[src/rtl/window_addr_gen.sv]
// Address sequencer for convolution windows: emits a KxK row-major scope burst or a
// persistent, auto-advancing kernel-weight pointer burst under a valid/ready handshake.
module window_addr_gen #(
  parameter int unsigned ADDR_W      = 14,
  parameter int unsigned KSZ_W       = 3,
  parameter int unsigned KMAX        = 7,
  parameter int unsigned KERNEL_BASE = 0
) (
  input  logic              clk,
  input  logic              rst,
  input  logic              start,
  input  logic [1:0]        mode,
  input  logic [ADDR_W-1:0] base,
  input  logic [ADDR_W-1:0] pitch,
  input  logic [KSZ_W-1:0]  ksize,
  input  logic              kclr,
  input  logic              ready,
  output logic [ADDR_W-1:0] addr,
  output logic              addr_valid,
  output logic              last,
  output logic              busy,
  output logic              done,
  output logic              err
);

  localparam logic [KSZ_W-1:0]  KMAX_K = KSZ_W'(KMAX);
  localparam logic [ADDR_W-1:0] KBASE  = ADDR_W'(KERNEL_BASE);

  typedef enum logic [1:0] {
    ST_IDLE  = 2'd0,
    ST_SCOPE = 2'd1,
    ST_KERN  = 2'd2,
    ST_DONE  = 2'd3
  } state_t;

  state_t            r_state, w_state_nxt;
  logic [ADDR_W-1:0] r_addr, w_addr_nxt;
  logic              r_valid, w_valid_nxt;
  logic              r_last, w_last_nxt;
  logic              r_busy, w_busy_nxt;
  logic              r_done, w_done_nxt;
  logic              r_err, w_err_nxt;
  logic [ADDR_W-1:0] r_row_base, w_row_base_nxt;
  logic [ADDR_W-1:0] r_pitch, w_pitch_nxt;
  logic [ADDR_W-1:0] r_kptr, w_kptr_nxt;
  logic [KSZ_W-1:0]  r_k, w_k_nxt;
  logic [KSZ_W-1:0]  r_col, w_col_nxt;
  logic [KSZ_W-1:0]  r_row, w_row_nxt;

  logic              w_k_ok;
  logic              w_accept;
  logic [KSZ_W-1:0]  w_kmax1;

  assign w_k_ok   = (ksize != '0) && (ksize <= KMAX_K);
  assign w_accept = r_valid && ready;
  assign w_kmax1  = r_k - KSZ_W'(1);

  // State and datapath registers
  always_ff @(posedge clk or negedge rst) begin
    if (!rst) begin
      r_state    <= ST_IDLE;
      r_addr     <= '0;
      r_valid    <= 1'b0;
      r_last     <= 1'b0;
      r_busy     <= 1'b0;
      r_done     <= 1'b0;
      r_err      <= 1'b0;
      r_row_base <= '0;
      r_pitch    <= '0;
      r_kptr     <= KBASE;
      r_k        <= '0;
      r_col      <= '0;
      r_row      <= '0;
    end else begin
      r_state    <= w_state_nxt;
      r_addr     <= w_addr_nxt;
      r_valid    <= w_valid_nxt;
      r_last     <= w_last_nxt;
      r_busy     <= w_busy_nxt;
      r_done     <= w_done_nxt;
      r_err      <= w_err_nxt;
      r_row_base <= w_row_base_nxt;
      r_pitch    <= w_pitch_nxt;
      r_kptr     <= w_kptr_nxt;
      r_k        <= w_k_nxt;
      r_col      <= w_col_nxt;
      r_row      <= w_row_nxt;
    end
  end

  // Next-state and next-output logic; both burst types walk the same KxK row/col counters
  always_comb begin
    w_state_nxt    = r_state;
    w_addr_nxt     = r_addr;
    w_valid_nxt    = r_valid;
    w_last_nxt     = r_last;
    w_busy_nxt     = r_busy;
    w_done_nxt     = 1'b0;
    w_err_nxt      = 1'b0;
    w_row_base_nxt = r_row_base;
    w_pitch_nxt    = r_pitch;
    w_kptr_nxt     = r_kptr;
    w_k_nxt        = r_k;
    w_col_nxt      = r_col;
    w_row_nxt      = r_row;

    case (r_state)
      ST_IDLE: begin
        if (kclr) w_kptr_nxt = KBASE;
        if (start) begin
          if (mode == 2'b01 && w_k_ok) begin
            w_state_nxt    = ST_SCOPE;
            w_k_nxt        = ksize;
            w_pitch_nxt    = pitch;
            w_row_base_nxt = base;
            w_col_nxt      = '0;
            w_row_nxt      = '0;
            w_addr_nxt     = base;
            w_valid_nxt    = 1'b1;
            w_busy_nxt     = 1'b1;
            w_last_nxt     = (ksize == KSZ_W'(1));
          end else if (mode == 2'b10 && w_k_ok) begin
            w_state_nxt    = ST_KERN;
            w_k_nxt        = ksize;
            w_col_nxt      = '0;
            w_row_nxt      = '0;
            w_addr_nxt     = w_kptr_nxt;
            w_valid_nxt    = 1'b1;
            w_busy_nxt     = 1'b1;
            w_last_nxt     = (ksize == KSZ_W'(1));
          end else if (mode != 2'b00) begin
            w_err_nxt      = 1'b1;
          end
        end
      end

      ST_SCOPE, ST_KERN: begin
        if (w_accept) begin
          if (r_state == ST_KERN) w_kptr_nxt = r_kptr + ADDR_W'(1);
          if (r_last) begin
            w_state_nxt = ST_DONE;
            w_valid_nxt = 1'b0;
            w_last_nxt  = 1'b0;
            w_busy_nxt  = 1'b0;
            w_done_nxt  = 1'b1;
          end else begin
            if (r_col == w_kmax1) begin
              w_col_nxt = '0;
              w_row_nxt = r_row + KSZ_W'(1);
            end else begin
              w_col_nxt = r_col + KSZ_W'(1);
            end
            // Scope rows advance by adding pitch to a running row base, never by multiplying
            if (r_state == ST_SCOPE && r_col == w_kmax1) begin
              w_row_base_nxt = r_row_base + r_pitch;
              w_addr_nxt     = r_row_base + r_pitch;
            end else begin
              w_addr_nxt     = r_addr + ADDR_W'(1);
            end
            w_last_nxt = (w_col_nxt == w_kmax1) && (w_row_nxt == w_kmax1);
          end
        end
      end

      ST_DONE: begin
        w_state_nxt = ST_IDLE;
      end

      default: begin
        w_state_nxt = ST_IDLE;
      end
    endcase
  end

  assign addr       = r_addr;
  assign addr_valid = r_valid;
  assign last       = r_last;
  assign busy       = r_busy;
  assign done       = r_done;
  assign err        = r_err;

endmodule

[config.mk]
export PLATFORM = ihp-sg13g2
export DESIGN_NAME = window_addr_gen
export DESIGN_NICKNAME = d
export VERILOG_FILES = /design/src/rtl/window_addr_gen.sv
export SDC_FILE = /design/constraint.sdc
export NUM_CORES = 1
export LEC_CHECK = 0
export ABC_AREA = 1
export BUFFER_PORTS_ARGS = -buffer_cell sg13g2_buf_1
export CORE_ASPECT_RATIO = 0.9
export CORE_MARGIN = 22
export CORE_UTILIZATION = 45
export DETAILED_ROUTE_END_ITERATION = 6
export GPL_TIMING_DRIVEN = 0
export PLACE_DENSITY_LB_ADDON = 0.05
export SLEW_MARGIN = 30
export SYNTH_ARGS = -nofsm -noshare
export SYNTH_HDL_FRONTEND = slang
export SYNTH_SLANG_ARGS = --single-unit
[constraint.sdc]
create_clock -name clk -period 1.75 [get_ports clk]
set_input_delay 0.0875 -clock clk [delete_from_list [all_inputs] [get_ports clk]]
set_output_delay 0.0875 -clock clk [all_outputs]
set_load 0.02 [all_outputs]
**After elaboration in Yosys (flattened, before gate mapping)**

Index checks and enable logic that the tools add are counted.

- Register bits: 71
- Output and inout port bits: 19
- Word-level logic and storage cells: 116

- Add/sub/neg operators: 6
- Eq/ne operators: 17
- Mux-type cells: 62
- Reduce and logical (&&, ||, !) cells: 19

Operators with widths:

| kind | number |
|---|---|
| $mux W14 | 14 |
| $pmux W14 S2 | 3 |
| $mux W3 | 17 |
| $add A14 B1 Y14 const B | 2 |
| $mux W1 | 18 |
| $add A14 B14 Y14 | 1 |
| $ne A2 B2 Y1 const B | 7 |
| $pmux W3 S2 | 2 |
| $mux W2 | 5 |
| $reduce_and A5 Y1 | 2 |
| $eq A3 B3 Y1 | 3 |
| $reduce_and A3 Y1 | 3 |
| $reduce_and A4 Y1 | 2 |
| $add A3 B1 Y3 const B | 2 |
| $eq A2 B2 Y1 const B | 3 |
| $pmux W2 S3 | 1 |
| $reduce_and A6 Y1 | 1 |
| $reduce_bool A2 Y1 | 3 |
| $logic_and A1 B1 Y1 | 5 |
| $eq A2 B1 Y1 const B | 2 |
| $pmux W1 S2 | 2 |
| $eq A3 B1 Y1 const B | 1 |
| $ne A3 B3 Y1 const B | 1 |
| $reduce_bool A3 Y1 | 1 |
| other kinds (3) | 3 |

**Logic depth before layout (Yosys ltp)**

Gate-level depths: netlist of the first run.

- Depth after elaboration: 11
- Mapped depth: 21

**Least setup slack after synthesis of the first run**

OpenSTA, ideal clock, no wires.

- Path type: flip-flop to flip-flop
- Start point: register r_addr[0] (netlist: addr[0])
- End point: register r_addr[13] (netlist: addr[13])
- Setup time: 0.122 ns
- Data arrival time: 1.481 ns
- Setup slack: 0.148 ns
- Stages on the path, launching flop included: 22
- Buffers on the path: 0
- Period minus slack after synthesis: 1.602 ns
- Cell sequence: dfrbpq_1 -> nand2_2 -> nor2_2 -> inv_2 -> nor2_2 -> nand2_2 -> nor2_2 -> inv_2 -> nor2_2 -> nand2_2 -> nor2_2 -> nand2_2 -> nor2_2 -> inv_2 -> nor2_2 -> nand2_2 -> inv_4 -> a21oi_2 -> o21ai_1 -> o21ai_1 -> nor2_2 -> a21oi_2

- Word-level cells in the longest chain between the ends: 5

RTL lines:

| item | RTL line | text |
|---|---|---|
| start: declaration | 37 | `logic [ADDR_W-1:0] r_addr, w_addr_nxt;` |
| start signal: assignment | 76 | `r_addr <= w_addr_nxt;` |
| $add A14 B1 Y14 | 158 | `w_addr_nxt = r_addr + ADDR_W'(1);` |
| $mux W14 | 154 | `if (r_state == ST_SCOPE && r_col == w_kmax1) begin` |
| $mux W14 | 140 | `if (r_last) begin` |
| $mux W14 | 138 | `if (w_accept) begin` |
| $pmux W14 S2 | 107 | `case (r_state)` |

Every way passes these cells. The select of a mux whose other input is x is not followed.
A chain may end at the register's enable or synchronous reset.

**Worst setup path after layout of the first run**

Same ends and word-level chain as after synthesis.

==> results of run 1 <==
routing by layer:
layer   part of all wire [%]  vias to the layer above  global-route usage, %
Metal1                     -                     2324                      -
Metal2                    51                     2105                   20.4
Metal4                   4.0                        2                  0.333
Metal3                    45                      137                   14.0
Metal5                 0.040                        -                      0
synthesized netlist by cell type, drive strengths merged:
cell type,n,area (um^2)
xor2,8,116
dfrbpq,71,3480
nand2,112,882
nand3b,2,25.4
nand2b,7,63.5
nor2b,7,63.5
and2,2,18.1
nor2,72,570
nand3,23,209
o21ai,53,481
inv,79,466
a21o,17,216
mux2,13,236
nor3,9,88.9
a22oi,17,184
xnor2,13,189
or2,1,9.07
a21oi,55,510
nand4,5,54.4
buf,16,183
through the flow:
| step | TNS (ps) | cell area [um^2] |
|---|---|---|
| 6_report | -4.60 | 10500 |
| 5_1_grt | -935 | 10500 |
| 4_1_cts | -2.48 | 10000 |
| 3_5_place_dp | -15510 | 8640 |
| 3_3_place_gp | -27520 | 8450 |
| 2_1_floorplan | 0 | 8040 |
area by class of cell:
class	count	area [um^2]	share of cell area (%)
Timing Repair Buffer	164	1560	14.9
Clock buffer	17	749	7.16
Buffer	14	161	1.54
Clock inverter	9	49.0	0.468
Inverter	79	479	4.57
Multi-Input combinational cell	416	3980	38.0
Sequential cell	71	3500	33.4
flip-flops by register name, summed over array words and instances (netlist names):
signal,cells
addr,14
r_col,3
r_row_base,14
done,1
err,1
r_row,3
r_k,3
r_kptr,14
r_state,2
r_pitch,14
busy,1
last,1
layout by cell type (no fill, tap or decap), types with 3 or more instances in the layout:
cell	instances
nand2b_1	7
a21o_1	17
nand2_2	24
buf_4	8
inv_1	77
a22oi_1	17
buf_16	18
buf_1	134
a21oi_1	51
a21oi_2	4
nand3_1	23
nor3_2	3
mux2_1	13
nor3_1	6
nand2_1	88
xnor2_1	13
nor2_1	55
dfrbpq_1	61
dlygate4sd3_1	20
buf_8	7
buf_2	8
nor2b_1	6
dfrbpq_2	10
xor2_1	8
nor2_2	17
inv_2	7
o21ai_1	53
nand4_1	5
worst paths after layout:
kind | from | endpoint | slack [ps]
min in group asynchronous | rst | r_kptr[5]$_DFFE_PN0P_ | 180
max in group asynchronous | rst | r_kptr[2]$_DFFE_PN0P_ | 970
setup reg to reg | addr[0]$_DFFE_PN0P_ | addr[13]$_DFFE_PN0P_ | -5
hold reg to reg | r_k[2]$_DFFE_PN0P_ | r_k[2]$_DFFE_PN0P_ | 300
hold / removal | base[8] | r_row_base[8]$_DFFE_PN0P_ | 70
setup / recovery | addr[0]$_DFFE_PN0P_ | addr[13]$_DFFE_PN0P_ | -5
kinds of logic after synthesis:
family | Yosys count | share of synthesized area, %
AO/OA/AOI/OAI | 142 | 17.3
XOR/XNOR | 21 | 3.79
buffers and inverters | 95 | 8.08
flip-flops | 71 | 43.2
multiplexers | 13 | 2.93
AND/OR/NAND/NOR | 240 | 24.7
worst register-to-register path, stage by stage, from the launching register on:
cell and delay (ps):
dfrbpq_2 190, nand2_2 70, nor2_2 80, inv_2 40
nor2_2 90, nand2_2 80, nor2_2 90, inv_2 50
nor2_2 90, nand2_2 80, nor2_2 90, nand2_2 70
nor2_2 80, inv_2 40, nor2_2 80, nand2_2 80
inv_4 40, a21oi_2 50, o21ai_1 40, o21ai_1 70
nor2_2 70, a21oi_2 60
repair_timing:
| item | in CTS | in global routing |
|---|---|---|
| pin swaps | 12 | 33 |
| hold buffers | 20 | 0 |
| hold endpoints to repair | 19 | 0 |
| setup endpoints to repair | 32 | 36 |
| setup buffers | 26 | 46 |
| resized for setup | 22 | 35 |
power groups by stage:
stage / logic [mW] / registers (mW) / clock network, mW
5_1_grt: 5.28 / 3.57 / 2.06
3_5_place_dp: 4.02 / 3.50 / 0
3_3_place_gp: 3.82 / 3.49 / 0
6_report: 4.79 / 3.52 / 1.98
4_1_cts: 4.41 / 3.48 / 1.99
2_1_floorplan: 2.73 / 3.52 / 0
==> results.ini, run 1 <==
[critical_path]
critPathMostFrequentCell = nor2_2
path_depth = 21
critPathLaunchType = flop
endpoint_kind = flop
crit_arrival_ps = 1930
crit_path_max_fanout = 3
slowest_stage = dfrbpq_2
critPathTopFamily = simple AND/OR/NAND/NOR gates
rr_worst_depth = 21
crit_path_cell_trace = nand2_2 -> nor2_2 -> inv_2 -> nor2_2 -> nand2_2 -> nor2_2 -> inv_2 -> nor2_2 -> nand2_2 -> nor2_2 -> nand2_2 -> nor2_2 -> inv_2 -> nor2_2 -> nand2_2 -> inv_4 -> a21oi_2 -> o21ai_1 -> o21ai_1 -> nor2_2 -> a21oi_2
critPathMaxStageDelay_ps = 190
cp_num_buf_inv = 4
crit_required_ps = 1930
crit_type = flop to flop

[route]
vias = 4568
dr_wl_metal3_um = 8930
drtPass1Iterations = 4
metal2Wirelength_um = 10100
viasPerCell = 5.93
dr_wl_metal4_um = 787
drt-initial-drc-count = 250
post_drt_wl_per_cell_um = 25.8
ant_nets = 0
wirelength_um = 19800
drc = 0

[timing]
hold_slack_ps = 69.8
max-slew-margin-rel_pct = 82.3
finalWorstPathRequiredPeriod_ps = 1750
maxSlewViolCount = 0
worst_slew_pin_slew_ps = 444
post-route-period-util_pct = 100
fmax_mhz = 570
rsz0062_at_grt = true
drv_fanout = 1
clock_skew_ps = 10.8
finalSetupViolCount = 1
hold_viol = 0
layout_setup_ws_ps = -4.60

[placed_design]
dpl.hpwl_um = 14600
dp.cells = 664
pre_cts_slack_ps = -832
place_congestion = 0.493
portBuffers = 56

[grt]
grt_pass1_vias = 4397
antenna_found_initial = 0
grt_overflow_total = 0
grt_use_total_pct = 8.49
grt_pass1_wl_um = 29700
grt_max_degree = 17

[layout]
post-route-util_pct = 59.7
nFillCells = 971
layout-drive-gt1-share_pct = 14.4
diodes = 0
area_delta_synth_final_pct = 30.2
nets = 801
final_cell_count_no_fill = 770

[cts]
htreeDepth = 4
clock_path_buffers = 2
cts.root.buffer_cell = buf_8
cts_tree = built
numCtsBuffers = 17
numClockSinks = 71
clkTransAtPathRegs_ps = 30
clk_latency_ps = 300

[floorplan]
die_area_um2 = 31600
tap_cells = 0
die_h_um = 171
core_um2 = 17500
die_w_um = 185
initial_utilization_pct = 45.8
std_cell_rows = 33
ios = 57

[worst_hold_path]
worstHoldPathCells = 4
hp-class = primary input to flop

[yosys]
yosys_register_bits = 71
synth-seq-area-share_pct = 43.2
synth_nets = 620
yosys_warnings = 1
syn_inst = 582
synth.distinct_cells = 30
synth_area_um2 = 8040
syn_avg_cell_area_um2 = 13.8

[pwr]
finalPower_mw = 10.3
cellPowerDensity_nw_per_um2 = 983
seqPwrFrac_pct = 34.2
p_sw_share_pct = 36.5
p_int_mw = 6.53
pwr-share-comb_pct = 46.6
leakagePower_nw = 509
p_clk_share_pct = 19.2
p_switching_mw = 3.76
ir_drop_uv = 15100

[run_status]
violations = max-fanout violations, negative setup slack
outcome = finished, violations left

[flow_run]
max_cap_violations = 0

No activity file was read; power rests on OpenSTA's default activity.
==> run 2, diff against run 1 <==
Settings changed: CORE_MARGIN 22 to default, RECOVER_POWER from default to 100.
==> run 2 against run 1 <==
  * The flow finishes with violations (max-fanout violations)
  * Sequential share of layout area shrank 0.86 points
  * Power grew 3.1%
  * Critical path depth is the same
  * First-iteration DRC count grew 17%
  * Register-to-register slack is essentially flat
  * Sequential power is essentially flat
  * Critical path type unchanged
  * Critical endpoint unchanged
  * Largest power group unchanged
==> results.ini, run 2 (same netlist as run 1, synthesis figures left out) <==
[grt]
grt_busiest_layer = Metal2
grt_use_metal3_pct = 15.0
grt_use_total_pct = 9.49
grt_overflow_total = 0
grt_pass1_vias = 4449
grt_max_degree = 17
use_metal2_pct = 23.7
grt_pass1_wl_um = 30200
metal4_usage_pct = 0.208
antenna_found_initial = 0

[route]
drc = 0
wirelength_um = 20600
ant_nets = 0
dr_wl_metal3_um = 8850
drt-initial-drc-count = 292
viasPerCell = 5.84
post_drt_wl_per_cell_um = 25.8
vias = 4653
drtPass1Iterations = 4
dr_wl_metal4_um = 1120
metal2Wirelength_um = 10600

[worst_hold_path]
worstHoldPathCells = 3
hp-class = primary input to flop
hold_end = err$_DFF_PN0_
hp-start = mode[1]

[pwr]
leakagePower_nw = 494
finalPower_mw = 10.6
cellPowerDensity_nw_per_um2 = 989
p_switching_mw = 3.87
p_clk_share_pct = 18.7
ir_drop_uv = 31100
p_sw_share_pct = 36.5
p_int_mw = 6.74
pwr-share-comb_pct = 48.2
seqPwrFrac_pct = 33.1

[timing]
layout_setup_ws_ps = 3.52
fmax_mhz = 573
worst_slew_pin_slew_ps = 447
clock_skew_ps = 6.96
maxSlewViolCount = 0
rsz0062_at_grt = true
drv_fanout = 1
max-slew-margin-rel_pct = 82.2
finalWorstPathRequiredPeriod_ps = 1750
post-route-period-util_pct = 99.8
hold_slack_ps = 3.54
hold_viol = 0
finalSetupViolCount = 0

[layout]
final_common_cell = buf_1
nets = 828
area_delta_synth_final_pct = 33.4
final_cell_mix = buf_1 (158), nand2_1 (90), inv_1 (76)
diodes = 0
design_area_um2 = 10700
final_cell_count_no_fill = 797
layout-drive-gt1-share_pct = 14.6

[placed_design]
dpl.hpwl_um = 14600
portBuffers = 56
pre_cts_slack_ps = -836
dpl_cell_area_um2 = 8640
dp.cells = 664
place_congestion = 0.473

[floorplan]
die_w_um = 176
die_h_um = 162
die_area_um2 = 28500
std_cell_rows = 33
core_um2 = 17500
ios = 57
initial_utilization_pct = 45.8
tap_cells = 0

[run_status]
violations = max-fanout violations
outcome = finished, violations left

[critical_path]
crit_required_ps = 1920
crit_type = flop to flop
rr_worst_depth = 21
r2r_end = addr[13]$_DFFE_PN0P_
crit_arrival_ps = 1920
r2r-start = addr[0]$_DFFE_PN0P_
rrSetupSlack_ps = 4
crit_path_max_fanout = 3
endpoint_kind = flop
critPathLaunchType = flop

[cts]
htreeDepth = 4
clk_latency_ps = 290
clock_path_buffers = 2
numClockSinks = 71
cts.root.buffer_cell = buf_8
cts_tree = built
clkTransAtPathRegs_ps = 30
numCtsBuffers = 17

[flow_run]
max_cap_violations = 0

## run 2: changes by cell type in the layout (fill, tap and decap cells not counted), moves of 3 or more
cell | previous run | this run
a21oi_1 | 51 | 46
a21oi_2 | 4 | 9
buf_1 | 134 | 158
buf_2 | 8 | 12
buf_4 | 8 | 5
buf_8 | 7 | 10
dfrbpq_1 | 61 | 64
dfrbpq_2 | 10 | 7
## run 2: metal layers
| metal | share of wire [%] | up-vias |
|---|---|---|
| Metal5 | 0.17 | - |
| Metal4 | 5.4 | 2 |
| Metal3 | 43 | 163 |
| Metal2 | 51 | 2102 |
| Metal1 | - | 2386 |
## run 2: cell type report
type,instances,area [um^2]
fill,969,6810
inverter,79,481
multi-input combinational,416,3990
timing repair buffer,191,1790
sequential,71,3490
buffer,14,185
clock inverter,9,49.0
clock buffer,17,749
## run 2: power groups by stage
stage	sequential (mW)	clock, mW	combinational [mW]
floorplan	3.52	0	2.73
global placement	3.50	0	3.80
detailed placement	3.50	0	4.04
CTS	3.49	2.01	4.58
global route	3.58	2.07	5.63
finish	3.52	1.98	5.12
## run 2: through the flow
stage | setup TNS, ps | utilization (%)
floorplan | 0 | -
global placement | -27520 | 48.2
detailed placement | -15810 | 49.2
CTS | -5.47 | 57.8
global route | -1260 | 61.2
finish | 0 | 61.2
## run 2: critical path, stage by stage, from the launching register on
cell and delay (ps):
dfrbpq_2 200, nand2_2 70, nor2_2 80, inv_2 40, nor2_2 80, nand2_2 80, nor2_2 80, inv_2 50
nor2_2 100, nand2_2 80, nor2_2 90, nand2_2 70, nor2_2 80, inv_2 50, nor2_2 80, nand2_2 70
inv_4 40, a21oi_2 50, o21ai_1 40, o21ai_1 70, nor2_2 70, a21oi_2 50
## run 2: worst max path at each step
stage / startpoint / end / depth (start not counted)
2_1_floorplan: addr[0]$_DFFE_PN0P_ / addr[13]$_DFFE_PN0P_ / 21
3_3_place_gp: rst / r_col[0]$_DFFE_PN0P_ / 1
3_5_place_dp: r_k[0]$_DFFE_PN0P_ / r_row_base[6]$_DFFE_PN0P_ / 16
4_1_cts: r_k[0]$_DFFE_PN0P_ / r_row_base[2]$_DFFE_PN0P_ / 16
5_1_grt: addr[0]$_DFFE_PN0P_ / addr[13]$_DFFE_PN0P_ / 21
6_report: addr[0]$_DFFE_PN0P_ / addr[13]$_DFFE_PN0P_ / 21
## run 2: what timing repair did
item | in CTS | in global routing
hold buffers | 18 | 0
gates resized for setup | 27 | 41
hold endpoints to repair | 18 | 0
pin swaps | 9 | 38
setup endpoints to repair | 32 | 44
setup buffers | 31 | 79
==> run 3, diff against run 2 <==
Settings changed: ABC_AREA 1 to 0.
==> run 3 against run 2 <==
  * The flow finishes with violations (max-fanout violations, negative setup slack)
  * Highest routed layer unchanged
  * Largest cell class unchanged
  * Hold slack gained 42 ps
  * Combinational power shrank 98%
  * Critical endpoint unchanged
  * Non-clock buffer count shrank 8
  * Final cell count grew 1.6%
  * Fmax shrank 4.6%
==> results.ini, run 3 <==
[run_status]
outcome = finished, violations left
violations = max-fanout violations, negative setup slack

[placed_design]
portBuffers = 55
place_congestion = 0.496
pre_cts_slack_ps = -446
dpl.hpwl_um = 16500

[flow_run]
max_cap_violations = 0

[floorplan]
std_cell_rows = 35
die_h_um = 169
die_w_um = 184
tap_cells = 0
core_um2 = 19600
ios = 57
initial_utilization_pct = 45.7
die_area_um2 = 31100

[cts]
numClockSinks = 71
clkTransAtPathRegs_ps = 30
clock_path_buffers = 2
htreeDepth = 4
numCtsBuffers = 17
cts.root.buffer_cell = buf_8
clk_latency_ps = 300
cts_tree = built

[yosys]
synth_area_um2 = 8970
synth.distinct_cells = 35
synth.most_common_cell = o21ai_1
syn_avg_cell_area_um2 = 14.1
synth_area_leader_cell = dfrbpq_1
yosys_warnings = 1
synth_commonest_cells = o21ai_1 (82), dfrbpq_1 (71), nor2_1 (61), nand2_1 (58), a21oi_1 (52)
synth-seq-area-share_pct = 38.8
synthFlopType = dfrbpq_1
yosys_register_bits = 71
synth_area_leaders = dfrbpq_1 (39%), o21ai_1 (8.3%), a21oi_1 (5.3%)
synth_top_area_share_pct = 38.8
syn_inst = 637
synth_nets = 675

[critical_path]
critPathMaxStageDelay_ps = 230
crit_arrival_ps = 2010
rrSetupSlack_ps = -80
critPathLaunchType = flop
cp_num_buf_inv = 2
crit_type = flop to flop
crit_required_ps = 1930
critPathTopFamily = simple AND/OR/NAND/NOR gates
endpoint_kind = flop
crit_path_cell_trace = nand4_1 -> buf_2 -> nor2_2 -> and4_1 -> buf_2 -> and4_2 -> nand3_1 -> xor2_1 -> o21ai_1 -> nor2_1 -> mux2_1 -> nor2_2
slowest_stage = and4_2
crit_path_max_fanout = 5

[timing]
finalSetupViolCount = 4
hold_viol = 0
drv_fanout = 1
finalWorstPathRequiredPeriod_ps = 1830
max-slew-margin-rel_pct = 85.0
worst_slew_pin_slew_ps = 376
post-route-period-util_pct = 105
rsz0062_at_grt = true
hold_slack_ps = 45.3
layout_setup_ws_ps = -81.5
fmax_mhz = 546
maxSlewViolCount = 0
tns_ps = -135
clock_skew_ps = 6.91

[grt]
grt_max_degree = 17
grt_use_total_pct = 9.71
grt_pass1_wl_um = 34000
grt_overflow_total = 0
grt_pass1_vias = 5115
antenna_found_initial = 0

[pwr]
seqPwrFrac_pct = 50.8
pwr-share-comb_pct = 2.7
finalPower_mw = 4.26
p_switching_mw = 0.662
p_int_mw = 3.60
ir_drop_uv = 6150
p_clk_share_pct = 46.5
leakagePower_nw = 589
cellPowerDensity_nw_per_um2 = 380
p_sw_share_pct = 15.5

[layout]
final_common_cell = buf_1
layout-drive-gt1-share_pct = 11.1
area_delta_synth_final_pct = 25.1
diodes = 0
final_cell_mix = buf_1 (138), o21ai_1 (82), nor2_1 (59)
post-route-util_pct = 57.2
nFillCells = 1123
nets = 841

[route]
drtPass1Iterations = 4
ant_nets = 0
wirelength_um = 21900
drt-initial-drc-count = 358
drc = 0
post_drt_wl_per_cell_um = 27.1
vias = 5074
viasPerCell = 6.26

[worst_hold_path]
hp-class = primary input to flop

-- run 3: cell count changes after synthesis, sizes merged, moves of 7 or more --
cell,before,now
inv,79,39
a221oi,0,7
nand2,112,59
nand2b,7,18
xnor2,13,23
nor2,72,63
mux2,13,25
buf,16,50
nor3,9,33
o21ai,53,82
and2,2,12
-- run 3: cells by family (layout without fill, tap and decap cells) --
logic type             Yosys count  in the layout  synth area share (%)
AND/OR/NAND/NOR                235            235                  22.1
AO/OA/AOI/OAI                  181            181                  19.9
buffers and inverters           89            262                  8.27
flip-flops                      71             71                  38.8
XOR/XNOR                        36             36                  5.82
multiplexers                    25             25                  5.08
-- run 3: area by class of cell --
type | instances | area (um^2) | area share [%]
Buffer | 40 | 421 | 3.75
Clock buffer | 17 | 749 | 6.67
Clock inverter | 9 | 49.0 | 0.436
Inverter | 39 | 220 | 1.96
Multi-Input combinational cell | 477 | 4810 | 42.9
Sequential cell | 71 | 3500 | 31.2
Timing Repair Buffer | 157 | 1470 | 13.1
-- run 3: through the flow --
step / instances / instance area [um^2]
floorplan: 637 / 8970
global placement: 692 / 9370
finish: 810 / 11200
CTS: 794 / 11000
global route: 810 / 11200
detailed placement: 732 / 9660
-- run 3: routing by layer --
metal   routed length (um)  up-vias  track usage (%)
Metal5                  68        -            0.114
Metal4                1000        2            0.319
Metal3               10400      176             16.5
Metal2               10500     2326             22.5
Metal1                   -     2570                -
-- run 3: power by group through the flow --
| stage | clock [mW] | combinational, mW | sequential, mW |
|---|---|---|---|
| 3_5_place_dp | 0 | 0.0886 | 2.18 |
| 4_1_cts | 2.01 | 0.114 | 2.17 |
| 2_1_floorplan | 0 | 0.0212 | 2.19 |
| 3_3_place_gp | 0 | 0.0757 | 2.19 |
| 5_1_grt | 2.08 | 0.125 | 2.17 |
| 6_report | 1.98 | 0.114 | 2.17 |
-- run 3: worst register-to-register path: cells and delay by family (launching register included) --
family	cells	stage delay [ps]
buffers and inverters	2	240
XOR/XNOR	1	120
multiplexers	1	130
AND/OR/NAND/NOR	7	860
flip-flops	1	220
AO/OA/AOI/OAI	1	150
-- run 3: what timing repair did --
action | CTS | global route
setup buffers | 22 | 24
endpoints found under the setup margin | 34 | 30
hold endpoints to repair | 20 | 0
pin swaps | 23 | 35
gates resized for setup | 35 | 38
hold buffers | 20 | 0
-- run 3: final timing paths --
check / to / from / cells past startpoint
max reg2reg: addr[13]$_DFFE_PN0P_ / addr[3]$_DFFE_PN0P_ / 12
min reg2reg: r_kptr[7]$_DFFE_PN0P_ / r_kptr[7]$_DFFE_PN0P_ / 2
max in group asynchronous: r_row_base[11]$_DFFE_PN0P_ / rst / 4
max: addr[13]$_DFFE_PN0P_ / addr[3]$_DFFE_PN0P_ / 12
min in group asynchronous: r_row_base[8]$_DFFE_PN0P_ / rst / 2
min: r_row_base[5]$_DFFE_PN0P_ / base[5] / 3
